### src/rtl/round_ctrl_if.sv
// Control/status bundle between the snake game round sequencer and its
// surroundings: tick/button/game inputs in, timer control and BCD display out.
`timescale 1ns/1ps
interface round_ctrl_if;
  logic       en100hz;
  logic       start_btn;
  logic       pause_btn;
  logic       eat;
  logic       time_up;
  logic       timer_run;
  logic       timer_clear;
  logic [3:0] score_h;
  logic [3:0] score_l;
  logic [3:0] best_h;
  logic [3:0] best_l;
  logic [1:0] ready_cnt;
  logic [1:0] disp_mode;
  logic [2:0] state;
  logic       game_over;

  modport master (
    output en100hz, start_btn, pause_btn, eat, time_up,
    input  timer_run, timer_clear, score_h, score_l, best_h, best_l,
           ready_cnt, disp_mode, state, game_over
  );

  modport slave (
    input  en100hz, start_btn, pause_btn, eat, time_up,
    output timer_run, timer_clear, score_h, score_l, best_h, best_l,
           ready_cnt, disp_mode, state, game_over
  );
endinterface

### src/rtl/round_ctrl.sv
// Snake round sequencer: IDLE -> READY countdown -> PLAY/PAUSE -> OVER, owning BCD
// score/best. Define ROUND_BEST_SCORE_EN to build the best-score register and display.
`timescale 1ns/1ps
module round_ctrl #(
  parameter int READY_SEC     = 3,
  parameter int TICKS_PER_SEC = 100,
  parameter int SCORE_MAX     = 99
) (
  input  logic         CLK1_50,
  input  logic         CLR,
  round_ctrl_if.slave  bus
);
  localparam logic [2:0] IDLE  = 3'd0;
  localparam logic [2:0] READY = 3'd1;
  localparam logic [2:0] PLAY  = 3'd2;
  localparam logic [2:0] PAUSE = 3'd3;
  localparam logic [2:0] OVER  = 3'd4;

  localparam int         SW         = (TICKS_PER_SEC > 1) ? $clog2(TICKS_PER_SEC) : 1;
  localparam logic [SW-1:0] SEC_LAST = SW'(TICKS_PER_SEC - 1);
  localparam logic [1:0] READY_INIT = 2'(READY_SEC);
  localparam logic [7:0] SCORE_TOP  = {4'(SCORE_MAX / 10), 4'(SCORE_MAX % 10)};

  logic [2:0]    state;
  logic [2:0]    start_sy, pause_sy;
  logic          start_p, pause_p;
  logic [SW-1:0] sec_cnt;
  logic [1:0]    ready_cnt, disp_mode;
  logic          timer_run, timer_clear;
  logic [7:0]    score, score_inc, score_fin, best;
  logic          sec_wrap;

  // Two sync flops plus one history flop; the press pulse is registered,
  // so it is seen by the FSM three edges after the button rises.
  always_ff @(posedge CLK1_50 or negedge CLR) begin
    if (!CLR) begin
      start_sy <= '0;
      pause_sy <= '0;
      start_p  <= 1'b0;
      pause_p  <= 1'b0;
    end else begin
      start_sy <= {start_sy[1:0], bus.start_btn};
      pause_sy <= {pause_sy[1:0], bus.pause_btn};
      start_p  <= start_sy[1] & ~start_sy[2];
      pause_p  <= pause_sy[1] & ~pause_sy[2];
    end
  end

  assign score_inc = (score == SCORE_TOP) ? score :
                     (score[3:0] == 4'd9) ? {score[7:4] + 4'd1, 4'd0} :
                                            {score[7:4], score[3:0] + 4'd1};
  assign score_fin = bus.eat ? score_inc : score;
  assign sec_wrap  = bus.en100hz && (sec_cnt == SEC_LAST);

  always_ff @(posedge CLK1_50 or negedge CLR) begin
    if (!CLR) begin
      state       <= IDLE;
      sec_cnt     <= '0;
      ready_cnt   <= '0;
      disp_mode   <= '0;
      timer_run   <= 1'b0;
      timer_clear <= 1'b0;
      score       <= '0;
    end else begin
      timer_run   <= (state == PLAY);
      timer_clear <= 1'b0;
      case (state)
        IDLE: begin
          disp_mode <= 2'd0;
          if (start_p) begin
            state       <= READY;
            timer_clear <= 1'b1;
            score       <= '0;
            ready_cnt   <= READY_INIT;
            sec_cnt     <= '0;
            disp_mode   <= 2'd1;
          end
        end
        READY: begin
          if (bus.en100hz) begin
            if (sec_wrap) begin
              sec_cnt <= '0;
              if (ready_cnt == 2'd1) begin
                state     <= PLAY;
                ready_cnt <= 2'd0;
                disp_mode <= 2'd0;
              end else begin
                ready_cnt <= ready_cnt - 2'd1;
              end
            end else begin
              sec_cnt <= sec_cnt + 1'b1;
            end
          end
        end
        PLAY: begin
          score <= score_fin;
          if (bus.time_up) begin
            state     <= OVER;
            sec_cnt   <= '0;
            disp_mode <= 2'd2;
          end else if (pause_p) begin
            state   <= PAUSE;
            sec_cnt <= '0;
          end
        end
        PAUSE: begin
          if (bus.time_up) begin
            state     <= OVER;
            sec_cnt   <= '0;
            disp_mode <= 2'd2;
          end else if (start_p) begin
            state     <= IDLE;
            score     <= '0;
            sec_cnt   <= '0;
            disp_mode <= 2'd0;
          end else if (pause_p) begin
            state   <= PLAY;
            sec_cnt <= '0;
          end
        end
        OVER: begin
          if (start_p) begin
            state       <= READY;
            timer_clear <= 1'b1;
            score       <= '0;
            ready_cnt   <= READY_INIT;
            sec_cnt     <= '0;
            disp_mode   <= 2'd1;
          end else if (bus.en100hz) begin
            if (sec_wrap) begin
              sec_cnt <= '0;
`ifdef ROUND_BEST_SCORE_EN
              disp_mode <= (disp_mode == 2'd2) ? 2'd3 : 2'd2;
`endif
            end else begin
              sec_cnt <= sec_cnt + 1'b1;
            end
          end
        end
        default: state <= IDLE;
      endcase
    end
  end

`ifdef ROUND_BEST_SCORE_EN
  logic       over_entry;
  logic [7:0] final_score;

  // BCD digits order the same as their binary packing, so a plain compare works.
  assign over_entry  = ((state == PLAY) || (state == PAUSE)) && bus.time_up;
  assign final_score = (state == PLAY) ? score_fin : score;

  always_ff @(posedge CLK1_50 or negedge CLR) begin
    if (!CLR)
      best <= '0;
    else if (over_entry && (final_score > best))
      best <= final_score;
  end
`else
  assign best = 8'd0;
`endif

  assign bus.state       = state;
  assign bus.timer_run   = timer_run;
  assign bus.timer_clear = timer_clear;
  assign bus.score_h     = score[7:4];
  assign bus.score_l     = score[3:0];
  assign bus.best_h      = best[7:4];
  assign bus.best_l      = best[3:0];
  assign bus.ready_cnt   = ready_cnt;
  assign bus.disp_mode   = disp_mode;
  assign bus.game_over   = (state == OVER);
endmodule

### src/flat_wrapper.sv
// flat-port wrapper written by rule: the top's interface ports become plain ports
module round_ctrl_flat 
#(
  parameter int READY_SEC     = 3,
  parameter int TICKS_PER_SEC = 100,
  parameter int SCORE_MAX     = 99
)
  (CLK1_50, CLR, bus_en100hz, bus_start_btn, bus_pause_btn, bus_eat, bus_time_up, bus_timer_run, bus_timer_clear, bus_score_h, bus_score_l, bus_best_h, bus_best_l, bus_ready_cnt, bus_disp_mode, bus_state, bus_game_over);
  round_ctrl_if bus_i ();
  input  logic CLK1_50;
  input  logic CLR;
  input wire logic [$bits(bus_i.en100hz)-1:0] bus_en100hz;
  input wire logic [$bits(bus_i.start_btn)-1:0] bus_start_btn;
  input wire logic [$bits(bus_i.pause_btn)-1:0] bus_pause_btn;
  input wire logic [$bits(bus_i.eat)-1:0] bus_eat;
  input wire logic [$bits(bus_i.time_up)-1:0] bus_time_up;
  output wire logic [$bits(bus_i.timer_run)-1:0] bus_timer_run;
  output wire logic [$bits(bus_i.timer_clear)-1:0] bus_timer_clear;
  output wire logic [$bits(bus_i.score_h)-1:0] bus_score_h;
  output wire logic [$bits(bus_i.score_l)-1:0] bus_score_l;
  output wire logic [$bits(bus_i.best_h)-1:0] bus_best_h;
  output wire logic [$bits(bus_i.best_l)-1:0] bus_best_l;
  output wire logic [$bits(bus_i.ready_cnt)-1:0] bus_ready_cnt;
  output wire logic [$bits(bus_i.disp_mode)-1:0] bus_disp_mode;
  output wire logic [$bits(bus_i.state)-1:0] bus_state;
  output wire logic [$bits(bus_i.game_over)-1:0] bus_game_over;
  assign bus_i.en100hz = bus_en100hz;
  assign bus_i.start_btn = bus_start_btn;
  assign bus_i.pause_btn = bus_pause_btn;
  assign bus_i.eat = bus_eat;
  assign bus_i.time_up = bus_time_up;
  assign bus_timer_run = bus_i.timer_run;
  assign bus_timer_clear = bus_i.timer_clear;
  assign bus_score_h = bus_i.score_h;
  assign bus_score_l = bus_i.score_l;
  assign bus_best_h = bus_i.best_h;
  assign bus_best_l = bus_i.best_l;
  assign bus_ready_cnt = bus_i.ready_cnt;
  assign bus_disp_mode = bus_i.disp_mode;
  assign bus_state = bus_i.state;
  assign bus_game_over = bus_i.game_over;
  round_ctrl #(.READY_SEC(READY_SEC), .TICKS_PER_SEC(TICKS_PER_SEC), .SCORE_MAX(SCORE_MAX)) u_core (.CLK1_50(CLK1_50), .CLR(CLR), .bus(bus_i));
endmodule
### config.mk
export PLATFORM = asap7
export DESIGN_NAME = round_ctrl_flat
export DESIGN_NICKNAME = d
export VERILOG_FILES = /design/src/rtl/round_ctrl_if.sv /design/src/rtl/round_ctrl.sv /design/src/flat_wrapper.sv
export SDC_FILE = /design/constraint.sdc
export NUM_CORES = 1
export LEC_CHECK = 0
export BUFFER_PORTS_ARGS = -buffer_cell BUFx2_ASAP7_75t_R
export CAP_MARGIN = 20
export CORE_MARGIN = 1.2
export CORE_UTILIZATION = 40
export CORNER = TC
export DETAILED_ROUTE_END_ITERATION = 10
export PLACE_DENSITY_LB_ADDON = 0.3
export SYNTH_ARGS = -nofsm -noshare
export SYNTH_HDL_FRONTEND = slang
export SYNTH_SLANG_ARGS = --single-unit
### constraint.sdc
# times in ps, capacitances in fF
create_clock -name CLK1_50 -period 280 [get_ports CLK1_50]
set_clock_uncertainty 5 [all_clocks]
set_input_delay 28 -clock CLK1_50 [delete_from_list [all_inputs] [get_ports CLK1_50]]
set_output_delay 28 -clock CLK1_50 [all_outputs]
set_load 1 [all_outputs]
==> run summary, run 1 <==
Status -> completed
Die width -> 10.6 µm
Number of global-route vias before repair -> 1885
Hold Path Stages -> 3
CTS sink count -> 32
Effective utilization at floorplan -> 0.425
Register-to-register setup slack -> 7 ps
Most common cell on crit path -> OR3x2
Hold EP -> u_core.sec_cnt[0]
Slew Limit Fails -> 0
WL/cell -> 1.51 µm
Die height -> 10.6 µm
Final HPWL from detailed placement -> 390 µm
Gr ovfl total -> 0
P&R area growth vs syn -> 25.5%
Clk root buf -> BUFx2
Seq/Total Area, Yosys -> 0.447
Worst-skew pair later-pin latency -> 51 ps
Cell Chain, Critical Path -> BUFx6f > INVx8 > OR3x2 > INVx3 > OA21x2 > AND5x1 > OR3x2
GRT Resource Usage Total -> 0.0574
Post-Route WL -> 514 µm
Peak supply drop -> 0.00381 V
Tcrit/Tclk final -> 0.976
Syn Std Cell Area -> 27.2 µm²
Std cell rows -> 29
Crit path launch type -> flop
First-pass GRT wire length -> 833 µm
CTS Buffer Depth -> 2
RSZ-0062 raised after global routing -> no
CTS clk-pin slew, worst paths -> 30 ps
Count leader, synth -> DFFASRHQNx1
Top delay family on crit path -> simple AND/OR/NAND/NOR gates
Synthesis Warnings -> 1
GPL Wtd Cong -> 0.596
Sum Neg Setup Slack -> 0 ps
DRC Markers -> 0
Worst EP required -> 308 ps
Max Freq -> 3660 MHz
Via Count -> 2096
Static leakage -> 25.0 nW
TritonRoute pass-1 iters -> 4
CP peak stage delay -> 64 ps
Detail Route Antenna Nets -> 0
Top cells by area, synth -> DFFASRHQNx1 45%, AO21x1 7.7%, AND3x1 4.8%
Share of cells above drive strength 1 -> 0.362
Asr flop ratio synth -> 1.00
Reg-to-reg critical path endpoint -> u_core.score[1]
Synth top cells by count -> 32 x DFFASRHQNx1, 25 x INVx1, 24 x AO21x1
Slew Limit Headroom -> 0.573
Total CTS buffers -> 5
Tmin final -> 273 ps
Vias per Instance -> 6.16
Io pins -> 33
Total power draw -> 0.000572 W
H-tree depth -> 2
Diodes inserted -> 0
Synth Area per Inst -> 0.136 µm²
Max Cap Viol -> 0
Top FF cell, synth -> DFFASRHQNx1
# nets final -> 289
Final setup violation count -> 0
Actual slew at the worst max-slew pin -> 137 ps
Worst Path Buf+Inv -> 3
Port Buffers -> 24
Share of the synthesized area in the top cell type -> 0.447
Final Hold Vio Count -> 0
Unique cell type count in the Yosys netlist -> 39
FF-to-FF Start -> u_core.bus.state[2]
Slowest-stage cell, CP -> DFFASRHQNx1
Largest net degree at the start of global routing -> 33
CP Class -> reg2reg
TritonCTS clock tree -> done
Initial drt markers -> 24
Synth Instances -> 199
Core box area -> 63.8 µm²
Crit end category -> flop
DIE AREA -> 113 µm²
#FFs+latches synth -> 32
Min-Delay Path Class -> in2reg
Crit path arrival time -> 301 ps
Synth area leader -> DFFASRHQNx1
Reg2reg path depth -> 7
Worst hold start -> bus_en100hz
PwrDens -> 16800 nW/µm²
Crit-path max FO -> 9
-- cell usage in the layout (no fill, tap or decap), types with 8 or more instances in the layout --
master and n:
BUFx2 37, DFFASRHQNx1 32, TIEHIx1 32, INVx1 25
AO21x1 24, BUFx3 15, AND3x1 14, AND2x2 11
OR3x1 8, TIELOx1 8
-- metal layers --
metal,share of wire,track usage,wire (µm),vias to the layer above
M4,0.089,0.0201,46,28
M3,0.50,0.115,256,121
M6,0,0,0,0
M1,-,-,-,806
M7,0,0,0,-
M2,0.37,0.123,192,1141
M5,0.035,0.0219,18,0
-- power by group --
part	switching [W]	total (W)	internal (W)
Clock	0.0000426	0.0000791	0.0000365
Combinational	0.000180	0.000343	0.000163
Sequential	0.0000164	0.000150	0.000134
-- what timing repair did --
item	CTS	global route
hold endpoints to repair	34	2
setup endpoints to repair	0	3
setup buffers	0	1
gates resized for setup	0	1
hold buffers	5	2
-- layout make-up --
type | count | area (µm²)
clock buffer | 7 | 0.642
fill | 358 | 29.7
inverter | 32 | 1.66
multi-input combinational | 122 | 12.2
sequential | 32 | 12.1
tap | 58 | 1.69
tie | 40 | 1.75
timing repair buffer | 49 | 4.01
-- logic make-up after synthesis --
| family | after synthesis | share of synthesized area |
|---|---|---|
| and+or+nand+nor | 71 | 0.249 |
| AOI/OAI and AO/OA | 50 | 0.195 |
| buffers and inverters | 44 | 0.106 |
| DFF | 32 | 0.447 |
| other | 2 | 0.00322 |
-- worst max-delay path by stage --
stage	from	to	slack [ps]	depth (start not counted)
6_report	u_core.bus.state[2]	u_core.score[1]	7	7
4_1_cts	u_core.bus.state[1]	u_core.sec_cnt[4]	2	5
3_3_place_gp	u_core.bus.state[1]	u_core.sec_cnt[4]	10	5
5_1_grt	u_core.bus.state[2]	u_core.score[1]	2	7
3_5_place_dp	u_core.bus.state[1]	u_core.sec_cnt[3]	4	5
2_1_floorplan	u_core.bus.state[2]	u_core.score[1]	25	7
-- per-stage QoR --
stage	utilization	area (µm²)	setup slack (ps)	hold WS (ps)	instances
after floorplan	-	28.8	24.8	1.84	237
after global placement	0.511	32.6	10.3	28.4	324
after detailed placement	0.511	32.6	4.43	28.5	324
after CTS	0.527	33.7	2.50	1.18	336
after global routing	0.534	34.1	1.69	2.29	340
final	0.534	34.1	6.75	5.36	340
-- worst min-delay path: cells and delay by family --
kind	cells	cell delay [ps]
compound gates	1	17
buf+inv	1	19
simple gates	1	16
-- state kept, by name (all words and copies together) (netlist names) --
signal	count
u_core.score	8
u_core.sec_cnt	7
u_core.bus.state	3
u_core.pause_sy	3
u_core.start_sy	3
u_core.bus.disp_mode	2
u_core.bus.ready_cnt	2
u_core.bus.timer_clear	1
u_core.bus.timer_run	1
u_core.pause_p	1
u_core.start_p	1
Power figures use the tool's default switching activity.
==> run 2: changes to the inputs <==
--- a/config.mk
+++ b/config.mk
@@ -12,6 +12,7 @@
 export CORNER = TC
 export DETAILED_ROUTE_END_ITERATION = 10
 export PLACE_DENSITY_LB_ADDON = 0.3
+export SETUP_SLACK_MARGIN = 15.0
 export SYNTH_ARGS = -nofsm -noshare
 export SYNTH_HDL_FRONTEND = slang
 export SYNTH_SLANG_ARGS = --single-unit
==> run 2 against run 1 <==
Worst setup slack improved by 7.4 ps. Via count increased by 3.0%. Register-to-register slack improved by 7 ps. Final cell count increased by 3.2%. Non-clock buffer count increased by 11. Maximum frequency increased by 2.8%. Die area unchanged. Core utilization increased by 1.6 points. Wire length increased by 0.97%.
==> run summary, run 2 (same netlist as run 1, synthesis figures left out) <==
Clock power frac -> 0.132
Largest net degree at the start of global routing -> 33
Crit path launch type -> flop
Register name with the most flops -> u_core.score
P&R area growth vs syn -> 29.4%
Number of global-route vias before repair -> 1949
Effective utilization at floorplan -> 0.425
First-pass GRT wire length -> 856 µm
DRC Markers -> 0
GRT Resource Usage Total -> 0.0588
Core box area -> 63.8 µm²
Vias per Instance -> 6.15
Int Pwr -> 0.000360 W
Status -> completed
TritonRoute pass-1 iters -> 4
DIE AREA -> 113 µm²
Flop pwr share -> 0.249
Number of fillers in the final layout -> 348
Commonest non-fill, non-tap cell in the layout -> BUFx2
TritonCTS clock tree -> done
Peak supply drop -> 0.00394 V
Die height -> 10.6 µm
Min-Delay Path Class -> in2reg
Detail Route Antenna Nets -> 0
Die width -> 10.6 µm
DP Area -> 32.6 µm²
Slew Limit Headroom -> 0.556
Actual slew at the worst max-slew pin -> 142 ps
Gr ovfl total -> 0
Final hold slack -> 5.31 ps
Via Count -> 2158
Post-Route WL -> 519 µm
Clk root buf -> BUFx2
Io pins -> 33
Max Cap Viol -> 0
PwrDens -> 17200 nW/µm²
Final setup violation count -> 0
Final Non-Filler Cells -> 351
H-tree depth -> 2
RSZ-0062 raised after global routing -> yes
Crit end category -> flop
Total CTS buffers -> 5
Crit-path max FO -> 6
Regs by FF count -> u_core.score (8), u_core.sec_cnt (7)
Dpl cells -> 324
Tmin final -> 266 ps
Comb power frac -> 0.620
CTS clk-pin slew, worst paths -> 30 ps
Final Hold Vio Count -> 0
Share of cells above drive strength 1 -> 0.396
Slew Limit Fails -> 0
WL/cell -> 1.48 µm
Final HPWL from detailed placement -> 390 µm
CTS sink count -> 32
Psw -> 0.000246 W
Initial drt markers -> 56
Max Freq -> 3760 MHz
Multi-input logic area -> 12.3 µm²
Most frequent cells in the layout -> 37 x BUFx2, 32 x DFFASRHQNx1, 32 x TIEHIx1, 27 x BUFx3, 24 x INVx1
Fin area -> 35.2 µm²
CP Class -> reg2reg
CTS Buffer Depth -> 2
Worst EP required -> 309 ps
Diodes inserted -> 0
# nets final -> 300
Register area -> 12.1 µm²
Port Buffers -> 24
Tcrit/Tclk final -> 0.949
GPL Wtd Cong -> 0.596
Static leakage -> 26.7 nW
Crit path arrival time -> 295 ps
Std cell rows -> 29
Sum Neg Setup Slack -> 0 ps
Switching Fraction -> 0.406
Worst-skew pair later-pin latency -> 51 ps
Max reg flops -> 8
## run 2: what timing repair did
action	in CTS	in global routing
hold endpoints to repair	34	2
gates resized for setup	2	3
setup buffers	8	4
pin swaps	4	5
gates cloned	1	0
hold buffers	5	2
endpoints found under the setup margin	9	13
## run 2: critical path: stages (launching register included)
cell         delay, ps
DFFASRHQNx1         64
BUFx6f              25
INVx8                9
OR3x2               45
INVx3               16
OA21x2              27
AND5x1              37
OR3x2               18
## run 2: layout make-up
| type | count | area share |
|---|---|---|
| well taps | 58 | 0.0481 |
| inverters | 32 | 0.0477 |
| tie cells | 40 | 0.0498 |
| repair buffers | 60 | 0.140 |
| flip-flops and latches | 32 | 0.345 |
| clock buffers | 7 | 0.0182 |
| multi-input cells | 122 | 0.351 |
## run 2: power groups by stage
stage          registers (W)  clock network, W  logic (W)
2_1_floorplan       0.000157                 0   0.000265
3_3_place_gp        0.000157                 0   0.000325
3_5_place_dp        0.000157                 0   0.000328
4_1_cts             0.000151         0.0000809   0.000364
5_1_grt             0.000152         0.0000853   0.000392
6_report            0.000150         0.0000796   0.000375
## run 2: final timing paths
kind	start	end	slack (ps)	cells past startpoint
max	u_core.bus.state[2]	u_core.score[1]	14	7
min reg2reg	u_core.start_sy[0]	u_core.start_sy[1]	41	1
max in group asynchronous	CLR	u_core.score[2]	230	2
min	bus_en100hz	u_core.sec_cnt[0]	5	3
min in group asynchronous	CLR	u_core.bus.timer_clear	6	2
max reg2reg	u_core.bus.state[2]	u_core.score[1]	14	7
## run 2: stage by stage
step | total power (W) | setup WS (ps) | utilization
final | 0.000605 | 14.2 | 0.551
after global routing | 0.000630 | 9.00 | 0.551
after CTS | 0.000595 | 15.4 | 0.541
after detailed placement | 0.000485 | 4.43 | 0.511
after global placement | 0.000482 | 10.3 | 0.511
after floorplan | 0.000422 | 24.8 | -
## run 2: routing by layer
| metal | vias to the layer above | wire, µm | global-route usage |
|---|---|---|---|
| M5 | 0 | 19 | 0.0219 |
| M4 | 26 | 48 | 0.0201 |
| M7 | - | 0 | 0 |
| M6 | 0 | 0 | 0 |
| M1 | 828 | - | - |
| M3 | 135 | 256 | 0.119 |
| M2 | 1169 | 195 | 0.125 |
